### config.mk
export PLATFORM = asap7
export DESIGN_NAME = multi_lfsr_stream_cipher
export DESIGN_NICKNAME = d
export VERILOG_FILES = /design/src/rtl/multi_lfsr_stream_cipher.sv
export SDC_FILE = /design/constraint.sdc
export NUM_CORES = 1
export LEC_CHECK = 0
export CAP_MARGIN = 30
export CORE_ASPECT_RATIO = 0.8
export CORE_MARGIN = 1
export CORE_UTILIZATION = 23
export CORNER = TC
export DETAILED_ROUTE_END_ITERATION = 6
export DONT_BUFFER_PORTS = 1
export PLACE_DENSITY_LB_ADDON = 0.2
export SETUP_SLACK_MARGIN = 15.0
export SLEW_MARGIN = 30
export SYNTH_ARGS = -nofsm -noshare
export SYNTH_HDL_FRONTEND = slang
export SYNTH_SLANG_ARGS = --single-unit
### constraint.sdc
# times in ps, capacitances in fF
create_clock -name clk -period 310 [get_ports clk]
set_input_delay 15.5 -clock clk [delete_from_list [all_inputs] [get_ports clk]]
set_output_delay 15.5 -clock clk [all_outputs]
set_load 1 [all_outputs]
### src/rtl/multi_lfsr_stream_cipher.sv
// multi_lfsr_stream_cipher
// Bit-serial stream cipher with CH independent TX/RX channel pairs. Each
// channel owns one TX and one RX Fibonacci LFSR; the keystream bit is the
// LFSR LSB. A serial config chain carries the shared seed, which is loaded
// into every LFSR on the cycle after cfg_en falls.
// Optional feature macro: XCIPHER_LOOPBACK_EN adds a loopback bit at the
// head of the config chain; when set, each RX channel decrypts its own
// TX channel's registered ciphertext instead of rx_e.
module multi_lfsr_stream_cipher #(
    parameter int          W    = 32,
    parameter int          CH   = 2,
    parameter logic [W-1:0] TAPS = W'(32'h0040_0007),
    parameter int          HB_W = 24
) (
    input  logic          clk,
    input  logic          rst_n,
    input  logic          cfg_en,
    input  logic          cfg_i,
    output logic          cfg_o,
    input  logic [CH-1:0] tx_en,
    input  logic [CH-1:0] tx_p,
    output logic [CH-1:0] tx_e,
    input  logic [CH-1:0] rx_en,
    input  logic [CH-1:0] rx_e,
    output logic [CH-1:0] rx_p,
    output logic [2:0]    heartbeat
);

    logic [W-1:0]    r_seed;
    logic            r_cfg_en_d;
    logic [HB_W-1:0] r_hb_cnt;
    logic            w_load;
    logic [W-1:0]    w_load_val;

    // One Fibonacci step: new MSB is the parity of the tapped bits.
    function automatic logic [W-1:0] lfsr_next(input logic [W-1:0] s);
        return {^(s & TAPS), s[W-1:1]};
    endfunction

    // Load fires on the first cycle with cfg_en low after a shift burst.
    assign w_load     = r_cfg_en_d & ~cfg_en;
    // An all-zero seed would lock the LFSRs up, so it is replaced by 1.
    assign w_load_val = (r_seed == '0) ? W'(1) : r_seed;

`ifdef XCIPHER_LOOPBACK_EN
    logic r_lb;

    // Config chain {lb, seed} shifts MSB-first while cfg_en is high.
    always_ff @(posedge clk or negedge rst_n) begin
        if (!rst_n) begin
            r_seed <= W'(1);
            r_lb   <= 1'b0;
        end else if (cfg_en) begin
            r_seed <= {r_seed[W-2:0], cfg_i};
            r_lb   <= r_seed[W-1];
        end
    end

    assign cfg_o = r_lb;
`else
    // Config chain (seed only) shifts MSB-first while cfg_en is high.
    always_ff @(posedge clk or negedge rst_n) begin
        if (!rst_n) begin
            r_seed <= W'(1);
        end else if (cfg_en) begin
            r_seed <= {r_seed[W-2:0], cfg_i};
        end
    end

    assign cfg_o = r_seed[W-1];
`endif

    // Registered copy of cfg_en for falling-edge detection.
    always_ff @(posedge clk or negedge rst_n) begin
        if (!rst_n) begin
            r_cfg_en_d <= 1'b0;
        end else begin
            r_cfg_en_d <= cfg_en;
        end
    end

    // Free-running heartbeat counter, wraps naturally.
    always_ff @(posedge clk or negedge rst_n) begin
        if (!rst_n) begin
            r_hb_cnt <= '0;
        end else begin
            r_hb_cnt <= r_hb_cnt + HB_W'(1);
        end
    end

    assign heartbeat = r_hb_cnt[HB_W-1:HB_W-3];

    for (genvar gi = 0; gi < CH; gi++) begin : g_ch
        logic [W-1:0] r_tx_lfsr;
        logic [W-1:0] r_rx_lfsr;
        logic         r_tx_e;
        logic         r_rx_p;
        logic         w_tx_step;
        logic         w_rx_step;
        logic         w_rx_in;

        // Load and configuration both take priority over a strobe.
        assign w_tx_step = tx_en[gi] & ~cfg_en & ~w_load;
        assign w_rx_step = rx_en[gi] & ~cfg_en & ~w_load;

`ifdef XCIPHER_LOOPBACK_EN
        assign w_rx_in = r_lb ? r_tx_e : rx_e[gi];
`else
        assign w_rx_in = rx_e[gi];
`endif

        // TX LFSR and ciphertext register; output is 0 when not stepping.
        always_ff @(posedge clk or negedge rst_n) begin
            if (!rst_n) begin
                r_tx_lfsr <= W'(1);
                r_tx_e    <= 1'b0;
            end else if (w_load) begin
                r_tx_lfsr <= w_load_val;
                r_tx_e    <= 1'b0;
            end else if (w_tx_step) begin
                r_tx_lfsr <= lfsr_next(r_tx_lfsr);
                r_tx_e    <= tx_p[gi] ^ r_tx_lfsr[0];
            end else begin
                r_tx_e    <= 1'b0;
            end
        end

        // RX LFSR and plaintext register; mirror image of the TX side.
        always_ff @(posedge clk or negedge rst_n) begin
            if (!rst_n) begin
                r_rx_lfsr <= W'(1);
                r_rx_p    <= 1'b0;
            end else if (w_load) begin
                r_rx_lfsr <= w_load_val;
                r_rx_p    <= 1'b0;
            end else if (w_rx_step) begin
                r_rx_lfsr <= lfsr_next(r_rx_lfsr);
                r_rx_p    <= w_rx_in ^ r_rx_lfsr[0];
            end else begin
                r_rx_p    <= 1'b0;
            end
        end

        assign tx_e[gi] = r_tx_e;
        assign rx_p[gi] = r_rx_p;
    end

endmodule

==> results of run 1 <==
==> per-stage QoR <==
step	worst slack (ps)	hold WS (ps)	instance area, sq um
2_1_floorplan	14.83	-11.17	141.4
3_3_place_gp	23.60	-0.5399	144.1
3_5_place_dp	21.14	1.042	144.1
4_1_cts	22.39	0.4354	153.8
5_1_grt	20.45	0.4147	154.7
6_report	25.04	2.933	154.7
==> worst paths after layout <==
| check | start | end | slack (ps) | cells after the start |
|---|---|---|---|---|
| max in group asynchronous | rst_n | g_ch[0].r_tx_lfsr[30] | 183 | 6 |
| min reg2reg | r_seed[20] | r_seed[20] | 64 | 1 |
| max | r_hb_cnt[1] | r_hb_cnt[16] | 25 | 4 |
| min in group clk | cfg_en | g_ch[1].r_tx_lfsr[10] | 3 | 4 |
| max reg2reg | r_hb_cnt[1] | r_hb_cnt[16] | 25 | 4 |
| min | rst_n | g_ch[0].r_rx_lfsr[7] | 3 | 5 |
==> state kept, by name, indices dropped and copies added (netlist names) <==
signal / cells
r_seed: 32
g_ch.r_rx_p: 2
g_ch.r_tx_e: 2
r_hb_cnt: 24
g_ch.r_tx_lfsr: 64
g_ch.r_rx_lfsr: 64
r_cfg_en_d: 1
==> layer usage <==
layer / vias to the layer above / part of all wire, %
M7: - / 0
M6: 0 / 0
M5: 0 / 1.2
M4: 30 / 6.6
M3: 317 / 44
M2: 5340 / 48
M1: 3104 / -
==> synthesized netlist by cell type <==
| cell | count | share of area [%] |
|---|---|---|
| AND3x1 | 4 | 0.26 |
| OAI21x1 | 89 | 7.8 |
| OR2x2 | 1 | 0.066 |
| OA21x2 | 15 | 1.1 |
| NOR2x1 | 3 | 0.20 |
| OR3x1 | 35 | 2.3 |
| XNOR2x1 | 1 | 0.13 |
| DFFASRHQNx1 | 189 | 54 |
| AOI22x1 | 4 | 0.44 |
| OR4x1 | 8 | 0.61 |
| OR5x1 | 3 | 0.26 |
| AND4x1 | 90 | 6.9 |
| AOI21x1 | 20 | 1.8 |
| BUFx3 | 1 | 0.066 |
| NAND2x1 | 12 | 0.79 |
| BUFx2 | 75 | 4.1 |
| AO21x1 | 89 | 5.8 |
| XOR2x2 | 18 | 2.2 |
| INVx1 | 67 | 2.2 |
| AND5x1 | 3 | 0.26 |
| AO221x1 | 40 | 4.4 |
| AND2x2 | 39 | 2.6 |
| BUFx6f | 1 | 0.11 |
| XNOR2x2 | 15 | 1.8 |
| TIEHIx1 | 1 | 0.033 |
==> what timing repair did <==
action	CTS	global route
hold buffers	31	1
endpoints found under the hold margin	349	23
setup endpoints to repair	1	0
==> kinds of logic (layout without fill, tap and decap cells) <==
| kind of cell | count (synthesis) | count (layout) | share of synthesized area (%) |
|---|---|---|---|
| AOI/OAI and AO/OA | 257 | 257 | 21.36 |
| buffers and inverters | 144 | 152 | 6.482 |
| DFF | 189 | 189 | 53.80 |
| xor gates and xnor gates | 34 | 34 | 4.106 |
| other | 1 | 189 | 0.03285 |
| and+or+nand+nor | 198 | 198 | 14.21 |
==> critical path, cell delays in order (launching register included) <==
cell,delay [ps]
DFFASRHQNx1,63
OR5x1,54
OR3x2,53
OR5x1,54
XOR2x2,36
==> area by class of cell <==
type	count	area, sq um	area share, %
multi-input cells	489	52.85	34.16
inverters	67	2.960	1.913
clock inverters	8	0.6269	0.4052
well taps	198	5.774	3.732
tie cells	189	8.267	5.344
flip-flops and latches	189	71.65	46.31
repair buffers	53	6.065	3.920
clock buffers	24	6.517	4.213
==> where the power goes <==
part / internal [mW] / leakage (nW) / switching [mW] / total (mW)
sequential: 0.755 / 34.0 / 0.0801 / 0.835
clock: 0.450 / 10.8 / 0.300 / 0.750
combinational: 0.180 / 55.2 / 0.194 / 0.375
total: 1.39 / 100 / 0.575 / 1.96
==> run metrics, run 1 <==
status=completed; Fillers=2606; IO Port Bufs=0; grt M4 use=1.713%; RSZ-0062 raised after global routing=no; Final Setup Violations=0; largest net degree at the start of global routing=148; number of global-route vias before repair=7870; GR peak layer=M2; M2 global-route usage=14.70%; Yosys Warn Count=1; Period minus WS final=285.0 ps; GRT Residual Overflow=0; Setup CP Type=reg -> reg; first-pass GRT wire length=4.570 mm; Residual DRC=0; fin crit share=91.92%; Max Cap Violations=0; Max-slew headroom=38.10%; Syn Inst Count=823; Placed Cells=1151; routed via count=8791; hold crit path type=in -> async; sequential area share after synthesis=53.80%; Final nets=1018; DP HPWL=1.757 mm; P&R area growth vs syn=16.18%; Antenna diodes=0; final wirelength=2.972 mm; die height=23.52 microns; M4 WL=197 microns; Slew Limit Fails=0; WL per Instance=2.442 microns; Initial Utilization=23.26%; commonest cells after routing, fill and taps aside=DFFASRHQNx1 (189), TIEHIx1 (189), AND4x1 (90); share of cells above drive strength 1=17.17%; die area=679.8 sq um; cts bufs inserted=17; Final ANT Viol Nets=0; Initial DRT Pass Iterations=4; mapped cell area=133.2 sq um; post-CTS setup buffers=0; peak supply drop=0.004678 V; H-Tree Level Count=4; RD Place Congestion=0.5227; # rows=79; M3 Usage GRT=9.193%; post-route setup TNS=0 ps; post-layout util=27.03%; Total GRT Usage=5.368%; worst clock skew=7.443 ps; core footprint=572.5 sq um; Overall Power=1.960 mW; Max Freq=3509 MHz; CTS root buf=BUFx8; worst skew pair latency=82 ps; static leakage=100.0 nW; Synth Register Bits=189; number of DRC markers in iteration 0=252; Worst Tran Pin Value=198.1 ps; final hold vios=0; CP Capture Type=flip-flop; CTS tree=built; fin cells=1217; Via density=7.224; M3 routed WL=1.295 mm; pwr/cell area=12670 mW/mm^2; Synth cell types=25; clock slew at reported path FFs=14 ps; wire length on M2=1.441 mm; kind of start point of the critical path=flip-flop; WP data required=369 ps; Crit path arrival time=344 ps; I/O pin cnt=20; # clock sinks=189; largest fanout on the critical path=11; Die Span X=28.90 microns; Longest Clk Path Bufs=2; Syn Area/Cell=0.1618 sq um
Note: power is estimated with default switching activity, not from simulation.
==> run 2, diff against run 1 <==
Settings changed: CORE_MARGIN 1 to 2, REMOVE_ABC_BUFFERS set to 1.
==> run 2 against run 1 <==
Compared with the run above: clock skew is 3.4 ps higher; highest routed layer unchanged; worst setup slack worse by 3.6 ps; final cell count about the same; via count increased by 1.8%; global-route usage down 0.60 points; fmax is 1.2% lower; non-clock buffer count down 1; die area is 16% higher; wire length is 4.3% higher; largest cell class unchanged; sequential share of layout area is 0.37 points lower; combinational power barely moved; critical endpoint unchanged.
==> run metrics, run 2 (synthesis gave the netlist of run 1 again) <==
status=completed; largest net degree at the start of global routing=130 (-12%); # rows=79 (unchanged); fin cells=1216 (-0.082%); WP data required=374 ps (+4 ps); Residual DRC=0 (unchanged); Final ANT Viol Nets=0 (unchanged); Largest regs=g_ch.r_rx_lfsr (64), g_ch.r_tx_lfsr (64), r_seed (32); Final nets=1017 (-0.098%); peak supply drop=0.004742 V (+1.4%); P&R area growth vs syn=17.12%; final wirelength=3.100 mm (+4.3%); number of DRC markers in iteration 0=228 (-9.5%); H-Tree Level Count=4 (unchanged); first-pass GRT wire length=4.660 mm (+2.0%); die height=25.52 microns (+8.5%); IO Port Bufs=0 (unchanged); post-route setup TNS=0 ps (unchanged); DP HPWL=1.839 mm (+4.7%); Final Setup Violations=0 (unchanged); number of global-route vias before repair=7925 (+0.70%); kind of start point of the critical path=flip-flop; Via density=7.363 (+1.9%); Worst Tran Pin Value=138.9 ps (-59.21 ps); worst clock skew=10.82 ps (+3.381 ps); Antenna diodes=0 (unchanged); routed via count=8953 (+1.8%); Die Span X=30.90 microns (+6.9%); Period minus WS final=288.6 ps (+3.597 ps); pre-CTS WS=15.41 ps (-5.728 ps); core footprint=572.5 sq um (unchanged); largest fanout on the critical path=12 (+1); Max Freq=3465 MHz (-1.2%); Max-slew headroom=56.60% (+19 points); die area=788.6 sq um (+16%); Total GRT Usage=4.773% (-0.60 points); clock slew at reported path FFs=16 ps (+2 ps); final hold vios=0 (unchanged); WL per Instance=2.549 microns (+4.4%); Setup CP Type=reg -> reg; CTS root buf=BUFx8; # clock sinks=189 (unchanged); GRT Residual Overflow=0 (unchanged); Fillers=2605 (-0.038%); CP Capture Type=flip-flop; worst skew pair latency=86 ps (+4 ps); fin crit share=93.08% (+1.2 points); cts bufs inserted=17 (unchanged); RD Place Congestion=0.5223 (about the same); Initial DRT Pass Iterations=4 (unchanged); share of cells above drive strength 1=17.09% (-0.081 points); Placed Cells=1152 (+0.087%); hold crit path type=in -> reg; I/O pin cnt=20 (unchanged); post-CTS setup buffers=0 (unchanged); Crit path arrival time=352 ps (+8 ps); Slew Limit Fails=0 (unchanged); CTS tree=built; pwr/cell area=12760 mW/mm^2 (+0.75%); commonest cells after routing, fill and taps aside=DFFASRHQNx1 (189), TIEHIx1 (189), AND4x1 (90); Initial Utilization=23.26% (unchanged); RSZ-0062 raised after global routing=no; Overall Power=1.991 mW (+1.6%); Max Cap Violations=0 (unchanged); Final WS setup=21.44 ps (-3.597 ps); post-layout util=27.24% (+0.22 points); Longest Clk Path Bufs=2 (unchanged); static leakage=99.56 nW (-0.44%)
[run 2: cell count changes in the layout (fill, tap and decap cells not counted), moves of 3 or more]
cell	before	now
BUFx6f	1	6
INVx4	3	0
CKINVDCx10	0	3
INVx3	6	2
BUFx2	31	28
BUFx10	5	2
[run 2: path summary, 6_finish.rpt]
check | cells past startpoint | slack (ps) | startpoint | end
max | 4 | 21 | r_hb_cnt[2] | r_hb_cnt[16]
min | 5 | 7 | tx_p[1] | g_ch[1].r_tx_e
max reg2reg | 4 | 21 | r_hb_cnt[2] | r_hb_cnt[16]
min reg2reg | 1 | 63 | r_seed[11] | r_seed[11]
max in group asynchronous | 7 | 200 | rst_n | g_ch[0].r_rx_lfsr[2]
min in group asynchronous | 6 | 16 | rst_n | r_cfg_en_d
[run 2: worst max-delay path, cell delays in order, from the launching register on]
cell,delay [ps]
DFFASRHQNx1,69
OR5x1,53
OR3x2,54
OR5x1,55
XOR2x2,35
[run 2: timing repair]
item                                    in CTS  in global routing
hold buffers                                30                  1
endpoints found under the setup margin       1                  0
hold endpoints to repair                   349                 15
[run 2: report_power, final]
| group | internal, mW | total [mW] | switching (mW) |
|---|---|---|---|
| Clock | 0.419 | 0.782 | 0.363 |
| Combinational | 0.179 | 0.374 | 0.196 |
| Sequential | 0.754 | 0.835 | 0.0810 |
| Total | 1.35 | 1.99 | 0.639 |
[run 2: metal layers]
metal | wire length [microns] | GRT usage, % | part of all wire, %
M5 | 66 | 1.437 | 2.1
M4 | 277 | 1.764 | 8.9
M7 | 0 | 0 | 0
M2 | 1382 | 12.12 | 45
M3 | 1374 | 8.242 | 44
M6 | 0 | 0 | 0
[run 2: final cells by class]
class,instances,area [sq um],share of cell area (%)
Clock buffer,18,5.511,3.534
Clock inverter,14,3.383,2.169
Inverter,67,2.960,1.898
Multi-Input combinational cell,489,52.85,33.89
Sequential cell,189,71.65,45.94
Tap cell,198,5.774,3.702
Tie cell,189,8.267,5.301
Timing Repair Buffer,52,5.570,3.571
[run 2: through the flow]
step / cell area [sq um] / hold WS [ps]
final: 156.0 / 6.899
after global routing: 156.0 / 1.846
after CTS: 155.5 / 0.8597
after detailed placement: 144.1 / 0.4023
after global placement: 143.6 / 14.58
after floorplan: 135.7 / -11.17
